### config.mk
export PLATFORM = ihp-sg13g2
export DESIGN_NAME = vend_fsm_param
export DESIGN_NICKNAME = d
export VERILOG_FILES = /design/src/rtl/vend_fsm_param.sv
export SDC_FILE = /design/constraint.sdc
export NUM_CORES = 1
export LEC_CHECK = 0
export BUFFER_PORTS_ARGS = -buffer_cell sg13g2_buf_2
export CAP_MARGIN = 10
export CORE_AREA = 20 20 83 86
export CTS_BUF_LIST = sg13g2_buf_4 sg13g2_buf_8
export DETAILED_ROUTE_END_ITERATION = 6
export DIE_AREA = 0 0 103 106
export GPL_TIMING_DRIVEN = 0
export SLEW_MARGIN = 40
export SYNTH_ARGS = -nofsm -noshare
export SYNTH_HDL_FRONTEND = slang
export SYNTH_SLANG_ARGS = --single-unit
### constraint.sdc
create_clock -name CLK -period 2.5 [get_ports CLK]
set_input_delay 0.125 -clock CLK [delete_from_list [all_inputs] [get_ports CLK]]
set_output_delay 0.125 -clock CLK [all_outputs]
set_load 0.005 [all_outputs]
### src/rtl/vend_fsm_param.sv
// Parametrised guffin vending FSM: credits quarter/half/dollar pulses, vends at PRICE_Q, returns change.
// Optional feature macro: MULTI_VEND_EN (repeat vending while the remaining credit still covers the price).
module vend_fsm_param #(
  parameter int unsigned PRICE_Q  = 3,
  parameter int unsigned CREDIT_W = 4
) (
  input  logic                CLK,
  input  logic                RES,
  input  logic                quarter_in,
  input  logic                halfDollar_in,
  input  logic                dollar_in,
  input  logic                cancel,
  output logic                guffin,
  output logic                quarter_out,
  output logic                halfDollar_out,
  output logic                coin_reject,
  output logic                busy,
  output logic [CREDIT_W-1:0] credit,
  output logic [1:0]          state_code
);

  typedef enum logic [1:0] {
    S_IDLE   = 2'b00,
    S_ACCUM  = 2'b01,
    S_VEND   = 2'b10,
    S_CHANGE = 2'b11
  } state_e;

  localparam logic [CREDIT_W-1:0] PRICE = CREDIT_W'(PRICE_Q);
  localparam logic [CREDIT_W-1:0] ONE   = CREDIT_W'(1);
  localparam logic [CREDIT_W-1:0] TWO   = CREDIT_W'(2);
  localparam logic [CREDIT_W-1:0] FOUR  = CREDIT_W'(4);

  if (PRICE_Q < 1 || PRICE_Q > 12 || (PRICE_Q + 3) >= (1 << CREDIT_W)) begin : g_param_check
    $error("vend_fsm_param: PRICE_Q must be 1..12 and CREDIT_W must hold PRICE_Q+3");
  end

  state_e                state_q, state_d;
  logic [CREDIT_W-1:0]   credit_q, credit_d;
  logic                  coin_reject_q, coin_reject_d;
  logic                  any_coin, multi_coin;
  logic [CREDIT_W-1:0]   coin_val, sum, rem;

  always_comb begin
    any_coin   = quarter_in | halfDollar_in | dollar_in;
    multi_coin = (quarter_in & halfDollar_in) | (quarter_in & dollar_in) | (halfDollar_in & dollar_in);
    if (dollar_in)          coin_val = FOUR;
    else if (halfDollar_in) coin_val = TWO;
    else if (quarter_in)    coin_val = ONE;
    else                    coin_val = '0;
    sum = credit_q + coin_val;
    rem = credit_q - PRICE;

    state_d       = state_q;
    credit_d      = credit_q;
    coin_reject_d = 1'b0;

    unique case (state_q)
      S_IDLE, S_ACCUM: begin
        if (multi_coin) begin
          coin_reject_d = 1'b1;
          if (state_q == S_ACCUM && cancel) state_d = S_CHANGE;
        end else begin
          // Coin is credited before cancel is honoured, so a coin that reaches the price still vends.
          credit_d = sum;
          if (sum >= PRICE)                       state_d = S_VEND;
          else if (state_q == S_ACCUM && cancel)  state_d = S_CHANGE;
          else if (sum != '0)                     state_d = S_ACCUM;
        end
      end
      S_VEND: begin
        coin_reject_d = any_coin;
        credit_d      = rem;
`ifdef MULTI_VEND_EN
        if (rem >= PRICE)    state_d = S_VEND;
        else if (rem != '0)  state_d = S_CHANGE;
        else                 state_d = S_IDLE;
`else
        if (rem != '0)       state_d = S_CHANGE;
        else                 state_d = S_IDLE;
`endif
      end
      S_CHANGE: begin
        coin_reject_d = any_coin;
        if (credit_q >= TWO)      credit_d = credit_q - TWO;
        else if (credit_q != '0)  credit_d = credit_q - ONE;
        if (credit_d == '0) state_d = S_IDLE;
      end
      default: state_d = S_IDLE;
    endcase
  end

  always_ff @(posedge CLK) begin
    if (RES) begin
      state_q       <= S_IDLE;
      credit_q      <= '0;
      coin_reject_q <= 1'b0;
    end else begin
      state_q       <= state_d;
      credit_q      <= credit_d;
      coin_reject_q <= coin_reject_d;
    end
  end

  assign state_code     = state_q;
  assign credit         = credit_q;
  assign guffin         = (state_q == S_VEND);
  assign busy           = (state_q == S_VEND) || (state_q == S_CHANGE);
  assign halfDollar_out = (state_q == S_CHANGE) && (credit_q >= TWO);
  assign quarter_out    = (state_q == S_CHANGE) && (credit_q == ONE);
  assign coin_reject    = coin_reject_q;

endmodule

-- Word level (Yosys, flattened, before mapping)
Index checks and enable logic that the tools add are counted.
- add/subtract/negate cells: 4
- magnitude comparators: 2
- equal/unequal tests: 8
- muxes and demuxes: 18
- bitwise gates (word level): 7
- reduce and logical (&&, ||, !) cells: 12
- operator list (kind ; number):
    $mux W2 ; 8
    $mux W4 ; 4
    $pmux W4 S3 ; 1
    $reduce_bool A4 Y1 ; 3
    $ge A4 B2 Y1 const B ; 2
    $sub A4 B2 Y4 const B ; 2
    $pmux W2 S3 ; 1
    $add A4 B4 Y4 ; 1
    $eq A2 B2 Y1 const B ; 2
    $eq A4 B1 Y1 const B ; 1
    $logic_not A4 Y1 ; 1
    $ne A2 B2 Y1 const B ; 2
    $ne A4 B4 Y1 const B ; 1
    $or A1 B1 Y1 ; 4
    $reduce_or A2 Y1 ; 2
    $sub A4 B1 Y4 const B ; 1
    $and A1 B1 Y1 ; 3
    $logic_and A1 B1 Y1 ; 3
    $mux W3 ; 1
    $ne A3 B3 Y1 const B ; 1
    $reduce_and A3 Y1 ; 1
    $eq A2 B1 Y1 const B ; 1
    $logic_not A2 Y1 ; 1
    $mux W1 ; 2
    2 further kinds ; 2
- bits in registers: 7
- output and inout bits: 11
- word-level logic and storage cells: 54

-- Longest topological paths before layout
Gate-level depths: netlist of run 1.
- word-level depth: 10
- gate-level depth with buffers: 6
- mapped depth without buffers: 5

-- Worst setup path after synthesis of run 1
Ideal clock, no wire load.
- kind: reg-to-reg
- start point: register credit_q[1] (netlist: credit[1])
- end point: register state_q[1] (netlist: state_code[1])
- library setup time: 138 ps
- data arrival time: 763 ps
- data required time: 2362 ps
- path slack: 1599 ps
- stages on the path, launching flop included: 6
- clock period less this slack: 901 ps
- cell sequence: dfrbpq_1 -> nand2_1 -> nand4_1 -> and3_1 -> a21oi_1 -> a221oi_1
- cells in the longest elaborated chain, start to end: 7
- elaborated cells on any way between the ends: 20
- those cells by class: add/sub (4); order compare (2); eq/ne (2); mux (7); reduce/logical (5)
- RTL lines (element ; RTL line ; source):
    start, declared ; 39 ; logic [CREDIT_W-1:0] credit_q, credit_d;
    start signal, assigned ; 100 ; credit_q <= credit_d;
    branches (longest 7 deep; another with $add A4 B4 Y4) ; -- ;
    end signal, assigned ; 99 ; state_q <= state_d;
    end, declared ; 38 ; state_e state_q, state_d;
Several ways; the timed one is not identified. The select of a mux whose other input is x is not followed.
A chain may end at the register's enable or synchronous reset.

-- Worst setup path after layout of run 1
- start point: register credit_q[3] (netlist: credit[3])
- end point: output quarter_out
- cells in the longest elaborated chain, start to end: 2
- RTL lines (element ; RTL line ; source):
    $eq A4 B1 Y1 ; 110 ; assign quarter_out = (state_q == S_CHANGE) && (credit_q == ONE);
    $logic_and A1 B1 Y1 ; 110 ;
    end, declared ; 14 ; output logic quarter_out,
Every way passes these cells.

==> flow_metrics.env, run 1 <==
export IMPL_status="complete, no violations"
export IMPL_boundaryPins=17
export IMPL_finalHoldViolCount=0
export IMPL_nFillCells=253
export IMPL_taps=0
export IMPL_cp_slowest_stage_delay_ns=0.19
export IMPL_drv_slew=0
export IMPL_grt_pass1_wl_mm=4.66
export IMPL_drc=0
export IMPL_overflow=0
export IMPL_track_usage_pct=3.82
export IMPL_synth_seq_area_share_pct=26.0
export IMPL_synth_yosys_warnings=1
export IMPL_worst_pin_slew_ns=0.183
export IMPL_initialDrtViolationCount=102
export IMPL_p_leak_nw=142
export IMPL_postCtsSetupRepairBufs=0
export IMPL_crit_chain="buf_4 -> buf_1 -> nor3_1 -> and4_1 -> buf_2"
export IMPL_wl_per_cell_um=21.7
export IMPL_cts_sinks=7
export IMPL_finalCriticalPeriod_ns=1.14
export IMPL_fin_skew_ns=0.00229
export IMPL_num_vias=804
export IMPL_rsz0062_at_grt="no"
export IMPL_routed_wl_mm=2.97
export IMPL_hpwl_mm=2.43
export IMPL_avgSynthCellArea_um2=12.8
export IMPL_post_cts_resized=0
export IMPL_nets=144
export IMPL_ys_ff_latch=7
export IMPL_grt_antenna_before_repair=0
export IMPL_netlist_area_um2=1320
export IMPL_cts_buffers_inserted=3
export IMPL_clock_path_buffers=2
export IMPL_initial_core_util_pct=34.9
export IMPL_die_area_um2=10900
export IMPL_rows=16
export IMPL_syn2layout_area_growth_pct=22.3
export IMPL_critPathRequiredTime_ns=2.38
export IMPL_synth_distinct_cells=29
export IMPL_grt_start_max_net_pins=9
export IMPL_drive_gt1_share_pct=20.4
export IMPL_start_kind="flop"
export IMPL_placed_cell_area_um2=1560
export IMPL_drv_fanout=0
export IMPL_vdd_ir_drop_max_v=0.00180
export IMPL_root_buffer="buf_4"
export IMPL_layout_cells_most_common="buf_2"
export IMPL_end_kind="output pin"
export IMPL_ff_latch_area_um2=343
export IMPL_max_freq_mhz=881
export IMPL_multiInputGateArea_um2=795
export IMPL_avgViaCountPerCell=5.87
export IMPL_port_buffers=15
export IMPL_crit_slowest_cell="and4_1"
export IMPL_layout_common_cells="buf_2, o21ai_1, buf_1"
export IMPL_first_global_vias=751
export IMPL_synthCells=103
export IMPL_worstPathArrival_ns=1.01
export IMPL_critPathMaxFanout=8
export IMPL_diodes=0
export IMPL_relSlewSlack_pct=92.7
export IMPL_final_area_um2=1610
export IMPL_powerDensity_nw_per_um2=327
export IMPL_core_area_um2=3770
export IMPL_hold_path_class="input port to flop"
export IMPL_tritoncts="done"
export IMPL_clock_latency_ns=0.16
export IMPL_tns_ns=0
export IMPL_place_congestion=0.488
export IMPL_die_y_um=106
export IMPL_die_x_um=103
export IMPL_worst_setup_path_type="flop to output pin"
export IMPL_htree_num_levels=1
export IMPL_drv_cap=0
export IMPL_fin_crit_sh_pct=45.4
export IMPL_first_pass_iters=4
export IMPL_path_clk_slew_ns=0.04
export IMPL_cts_hold_buf=0
export IMPL_setup_viol=0
export IMPL_whs_ns=0.148
export IMPL_antenna_left=0
==> state kept, by name, indices dropped and copies added (netlist names) <==
name	count
coin_reject	1
credit	4
state_code	2
==> Yosys cell counts, drive strengths merged <==
library cell	number	share of area [%]
or3	1	0.96
nor2b	6	4.1
and3	1	0.96
nand3	2	1.4
nor2	9	5.0
a22oi	5	4.1
and2	3	2.1
buf	10	11
or2	4	2.8
a221oi	3	3.3
inv	4	1.7
dfrbpq	7	26
nand3b	2	1.9
nand2b	6	4.5
tiehi	1	0.55
nand2	4	2.2
nand4	1	0.83
nor3	7	4.8
xor2	2	2.2
o21ai	12	8.3
nor4	2	2.5
a21oi	9	6.2
xnor2	1	1.1
and4	1	1.1
==> cell type report <==
| cell class | count | area share [%] |
|---|---|---|
| timing repair buffer | 24 | 12.5 |
| inverter | 4 | 1.35 |
| clock inverter | 1 | 0.338 |
| clock buffer | 3 | 2.70 |
| buffer | 10 | 9.35 |
| multi-input combinational | 81 | 49.3 |
| sequential | 7 | 21.3 |
| tie | 7 | 3.15 |
==> report_power, final <==
part | internal [mW] | switching (mW)
clock network | 0.0451 | 0.0304
registers | 0.188 | 0.0178
logic | 0.118 | 0.128
total | 0.350 | 0.176
==> worst max-delay path, delay by kind of cell (launching register included) <==
kind          cells  cell delay, ns
flops             1            0.18
buf+inv           3            0.30
simple gates      2            0.37
==> final timing paths <==
path / startpoint / endpoint / slack [ns] / depth (start not counted)
worst max-delay path: credit[3] / quarter_out / 1.36 / 5
worst min-delay path: RES / credit[0] / 0.15 / 2
worst max register to register: credit[0] / state_code[0] / 1.38 / 7
worst min register to register: state_code[1] / credit[3] / 0.43 / 3
==> through the flow <==
step / util, % / setup WS [ns] / instances / power, mW
after floorplan: - / 1.60 / 109 / 0.373
after global placement: 39.7 / 1.49 / 124 / 0.433
after detailed placement: 41.4 / 1.35 / 133 / 0.454
after CTS: 42.7 / 1.36 / 137 / 0.530
after global routing: 42.7 / 1.25 / 137 / 0.562
final: 42.7 / 1.36 / 137 / 0.527
==> logic make-up after synthesis <==
logic type	Yosys count	synth area share, %
simple gates	49	35.1
xor+xnor	3	3.31
buf+inv	14	13.1
compound gates	29	21.9
other cells	1	0.551
flops	7	26.0
==> routing by layer <==
layer	global-route usage, %	vias up	wire length, µm
Metal5	0	-	0
Metal4	0	0	154
Metal3	5.37	28	1200
Metal2	10.8	350	1620
Metal1	-	426	-
Note: power is estimated with default switching activity, not from simulation.
==> inputs of run 2 (changes only) <==
==> constraint.sdc (replaced) <==
create_clock -name CLK -period 1 [get_ports CLK]
set_input_delay 0.05 -clock CLK [delete_from_list [all_inputs] [get_ports CLK]]
set_output_delay 0.05 -clock CLK [all_outputs]
set_load 0.005 [all_outputs]
==> run 2 against run 1 <==
Compared with the run above:
- register-to-register slack got worse by 1.4 ns
- wire length increased by 11%
- total power increased to 3.0 times the previous value
- clock power increased to 2.5 times the previous value
- count of clock-buffer cells in the layout unchanged
- die area unchanged
==> flow_metrics.env, run 2 (same netlist as run 1, synthesis figures left out) <==
export IMPL_status="complete, no violations"
export IMPL_vdd_ir_drop_max_v=0.00446
export IMPL_worst_slack_ns=0.00947
export IMPL_p_leak_nw=131
export IMPL_core_area_um2=3770
export IMPL_cp_common_cell="o21ai_1"
export IMPL_finalCriticalPeriod_ns=0.991
export IMPL_cts_buffers_inserted=3
export IMPL_fin_skew_ns=0.00248
export IMPL_boundaryPins=17
export IMPL_start_kind="flop"
export IMPL_htree_num_levels=1
export IMPL_syn2layout_area_growth_pct=43.7
export IMPL_routed_wl_mm=3.30
export IMPL_rows=16
export IMPL_nFillCells=230
export IMPL_clock_latency_ns=0.17
export IMPL_drv_slew=0
export IMPL_grt_pass1_wl_mm=4.88
export IMPL_dp_slack_ns=-0.116
export IMPL_cts_hold_buf=0
export IMPL_cp_buffers_inverters=1
export IMPL_worst_setup_path_type="flop to flop"
export IMPL_ff_latch_area_um2=350
export IMPL_root_buffer="buf_4"
export IMPL_wl_per_cell_um=22.3
export IMPL_tns_ns=0
export IMPL_crit_slowest_cell="dfrbpq_2"
export IMPL_initialDrtViolationCount=141
export IMPL_die_x_um=103
export IMPL_layout_common_cells="buf_2, buf_1, buf_8, o21ai_1, nor2_1"
export IMPL_nets=155
export IMPL_num_vias=861
export IMPL_rsz0062_at_grt="yes"
export IMPL_cp_slowest_stage_delay_ns=0.23
export IMPL_clock_path_buffers=2
export IMPL_initial_core_util_pct=34.9
export IMPL_relSlewSlack_pct=93.1
export IMPL_first_global_vias=783
export IMPL_finalHoldViolCount=0
export IMPL_grt_antenna_before_repair=0
export IMPL_setup_viol=0
export IMPL_diodes=0
export IMPL_fin_crit_sh_pct=99.1
export IMPL_hpwl_mm=2.43
export IMPL_worst_pin_slew_ns=0.173
export IMPL_port_buffers=15
export IMPL_track_usage_pct=4.04
export IMPL_place_congestion=0.488
export IMPL_crit_chain="buf_2 -> nand3b_1 -> a21oi_2 -> o21ai_1 -> xor2_1 -> o21ai_1"
export IMPL_first_pass_iters=4
export IMPL_drive_gt1_share_pct=35.1
export IMPL_cts_sinks=7
export IMPL_hold_path_class="input port to flop"
export IMPL_largest_register_ffs=4
export IMPL_end_kind="flop"
export IMPL_drv_cap=0
export IMPL_worstPathArrival_ns=1.03
export IMPL_powerDensity_nw_per_um2=831
export IMPL_drc=0
export IMPL_critPathMaxFanout=6
export IMPL_avgViaCountPerCell=5.82
export IMPL_overflow=0
export IMPL_multiInputGateArea_um2=856
export IMPL_cp_top_family="compound AO/OA/AOI/OAI gates"
export IMPL_critPathRequiredTime_ns=1.04
export IMPL_die_area_um2=10900
export IMPL_die_y_um=106
export IMPL_tritoncts="done"
export IMPL_taps=0
export IMPL_path_clk_slew_ns=0.04
export IMPL_drv_fanout=0
export IMPL_antenna_left=0
export IMPL_max_freq_mhz=1010
export IMPL_layout_cells_most_common="buf_2"
export IMPL_grt_start_max_net_pins=9
## run 2: cell types whose count changed in the layout (fill, tap and decap cells not counted), sizes merged
cell and change:
buf +11
## run 2: stage by stage
stage               std cells  total power, mW  cell area (µm²)  util, %  hold slack, ns
global placement          124             1.08             1500     39.7           0.237
global route              148             1.67             1890     50.1          0.0811
detailed placement        133             1.13             1560     41.4           0.235
finish                    148             1.57             1890     50.1          0.0731
CTS                       140             1.41             1710     45.4          0.0701
floorplan                 109            0.933             1360        -           0.103
## run 2: what timing repair did
item | 4_1_cts | 5_1_grt
setup endpoints to repair | 8 | 7
resized for setup | 17 | 19
pin swaps | 6 | 16
setup buffers | 4 | 8
## run 2: cell type report
class / count / area share, %
buffer: 9 / 9.49
clock buffer: 3 / 2.30
clock inverter: 1 / 0.288
inverter: 4 / 1.25
multi-input combinational: 81 / 45.3
sequential: 7 / 18.5
tie: 7 / 2.68
timing repair buffer: 36 / 20.2
## run 2: where the power goes
part,internal [mW],switching [mW]
Combinational,0.469,0.383
Sequential,0.478,0.0513
Clock,0.113,0.0789
Total,1.06,0.513
## run 2: path summary, 6_finish.rpt
check / start / endpoint / slack, ns / depth (start not counted)
worst max-delay path: credit[0] / credit[3] / 0.009 / 6
worst min-delay path: RES / credit[0] / 0.07 / 2
worst max register to register: credit[0] / credit[3] / 0.009 / 6
worst min register to register: state_code[1] / credit[3] / 0.43 / 3
## run 2: layer usage
| layer | routed length, µm | up-vias | global-route usage (%) | part of all wire (%) |
|---|---|---|---|---|
| Metal3 | 1290 | 28 | 5.46 | 39 |
| Metal1 | - | 446 | - | - |
| Metal5 | 0 | - | 0 | 0 |
| Metal4 | 114 | 0 | 0 | 3.5 |
| Metal2 | 1890 | 387 | 11.6 | 57 |
==> inputs of run 3 (changes only) <==
==> constraint.sdc (replaced) <==
create_clock -name CLK -period 0.9 [get_ports CLK]
set_input_delay 0.045 -clock CLK [delete_from_list [all_inputs] [get_ports CLK]]
set_output_delay 0.045 -clock CLK [all_outputs]
set_load 0.005 [all_outputs]
==> run 3 against run 2 <==
Compared with the run above:
- the flow now finishes with violations (setup timing)
- total power increased by 11%
- clock power is 9% higher
- via count fell by 1.4%
- combinational power increased by 12%
- cell count down 2.7%
- register-to-register slack worse by 0.08 ns
- first-iteration DRC count is 41% lower
- global-route usage about the same
- wire length is 1.7% lower
- count of clock-buffer cells in the layout did not move
- die area is the same
- worst setup slack worse by 0.087 ns
==> flow_metrics.env, run 3 (same netlist as run 1, synthesis figures left out) <==
export IMPL_port_buffers=15
export IMPL_first_global_vias=808
export IMPL_wl_metal2_mm=1.87
export IMPL_rows=16
export IMPL_holdPathStages=2
export IMPL_setup_viol=7
export IMPL_first_pass_iters=4
export IMPL_overflow=0
export IMPL_grt_pass1_wl_mm=4.92
export IMPL_finalHoldViolCount=0
export IMPL_routed_top_layer="Metal4"
export IMPL_powerDensity_nw_per_um2=920
export IMPL_cp_slowest_stage_delay_ns=0.24
export IMPL_drv_cap=0
export IMPL_critPathRequiredTime_ns=0.85
export IMPL_worst_pin_slew_ns=0.188
export IMPL_grt_antenna_before_repair=0
export IMPL_p_comb_share_pct=54.3
export IMPL_finalCriticalPeriod_ns=0.978
export IMPL_whs_ns=0.0729
export IMPL_initial_core_util_pct=34.9
export IMPL_boundaryPins=17
export IMPL_switching_power_mw=0.569
export IMPL_critPathMaxFanout=6
export IMPL_layout_common_cells="buf_2, o21ai_1, buf_8"
export IMPL_avgViaCountPerCell=5.90
export IMPL_wl_metal4_um=149
export IMPL_netSwitchingFraction_pct=32.5
export IMPL_pwr_share_clk_pct=11.9
export IMPL_max_freq_mhz=1020
export IMPL_worst_slack_ns=-0.0778
export IMPL_end_kind="output pin"
export IMPL_crit_slowest_cell="dfrbpq_2"
export IMPL_tns_ns=-0.341
export IMPL_dp_slack_ns=-0.219
export IMPL_clock_path_buffers=2
export IMPL_p_leak_nw=133
export IMPL_worst_setup_path_type="flop to output pin"
export IMPL_grt_start_max_net_pins=9
export IMPL_relSlewSlack_pct=92.5
export IMPL_drive_gt1_share_pct=40.3
export IMPL_htree_num_levels=1
export IMPL_status="finished, violations left"
export IMPL_tritoncts="done"
export IMPL_rr_worst_depth=7
export IMPL_layout_cells_most_common="buf_2"
export IMPL_initialDrtViolationCount=83
export IMPL_track_usage_pct=4.06
export IMPL_num_vias=849
export IMPL_fin_skew_ns=0.00667
export IMPL_antenna_left=0
export IMPL_nets=151
export IMPL_metal3WireLength_mm=1.23
export IMPL_drv_slew=0
export IMPL_largest_register_ffs=4
export IMPL_core_area_um2=3770
export IMPL_nFillCells=220
export IMPL_seqPwrFrac_pct=33.7
export IMPL_path_clk_slew_ns=0.04
export IMPL_die_area_um2=10900
export IMPL_hold_path_class="input port to flop"
export IMPL_root_buffer="buf_4"
export IMPL_rsz0062_at_grt="yes"
export IMPL_die_y_um=106
export IMPL_cts_buffers_inserted=3
export IMPL_crit_chain="buf_8 -> buf_1 -> nor3_2 -> and4_1 -> buf_2"
export IMPL_worstPathArrival_ns=0.93
export IMPL_hpwl_mm=2.34
export IMPL_syn2layout_area_growth_pct=44.5
export IMPL_drv_fanout=0
export IMPL_clock_latency_ns=0.17
export IMPL_taps=0
export IMPL_routed_wl_mm=3.25
export IMPL_vdd_ir_drop_max_v=0.00560
export IMPL_diodes=0
export IMPL_wl_per_cell_um=22.5
export IMPL_place_congestion=0.488
export IMPL_start_kind="flop"
export IMPL_p_int_mw=1.18
export IMPL_violations="setup timing"
export IMPL_drc=0
export IMPL_die_x_um=103
export IMPL_cts_sinks=7
export IMPL_fin_crit_sh_pct=109
==> run 3: changes by cell type in the layout (fill, tap and decap cells not counted), sizes merged <==
cell	previous run	this run
buf	48	44
==> run 3: layer usage <==
metal | vias up | GRT usage, %
Metal1 | 439 | -
Metal2 | 379 | 11.7
Metal3 | 31 | 5.50
Metal4 | 0 | 0
Metal5 | - | 0
==> run 3: what timing repair did <==
item / CTS / global route
setup buffers: 5 / 4
hold buffers: 0 / 0
setup endpoints to repair: 8 / 8
pin swaps: 15 / 11
resized for setup: 29 / 12
==> run 3: area by class of cell <==
type                    count  area, µm²  share of cell area (%)
repair buffers             33        405                    21.3
plain buffers               8        143                    7.53
clock buffers               3       43.5                    2.29
clock inverters             1       5.44                   0.286
flip-flops and latches      7        352                    18.5
multi-input cells          81        880                    46.2
tie cells                   7       50.8                    2.67
inverters                   4       23.6                    1.24
==> run 3: path summary, 6_finish.rpt <==
path	slack, ns	startpoint	to
max	-0.08	credit[1]	quarter_out
min	0.07	RES	credit[0]
max reg2reg	-0.07	credit[0]	credit[1]
min reg2reg	0.36	state_code[1]	credit[3]
==> run 3: through the flow <==
step / util [%] / power, mW / cell area (µm²) / std cells
4_1_cts: 47.2 / 1.65 / 1780 / 140
3_3_place_gp: 39.8 / 1.21 / 1500 / 124
6_report: 50.4 / 1.75 / 1900 / 144
2_1_floorplan: - / 1.04 / 1360 / 109
3_5_place_dp: 41.5 / 1.26 / 1570 / 133
5_1_grt: 50.4 / 1.85 / 1900 / 144
==> run 3: worst max-delay path, delay by kind of cell, from the launching register on <==
family / cells / cell delay [ns]
and+or+nand+nor: 2 / 0.28
buffers and inverters: 3 / 0.25
DFF: 1 / 0.24
==> run 3: power groups by stage <==
stage                     clock network [mW]  registers (mW)  logic [mW]
final                                  0.209           0.590       0.951
after global routing                   0.227           0.601        1.03
after CTS                              0.218           0.584       0.844
after detailed placement                   0           0.579       0.679
after global placement                     0           0.577       0.631
after floorplan                            0           0.570       0.469
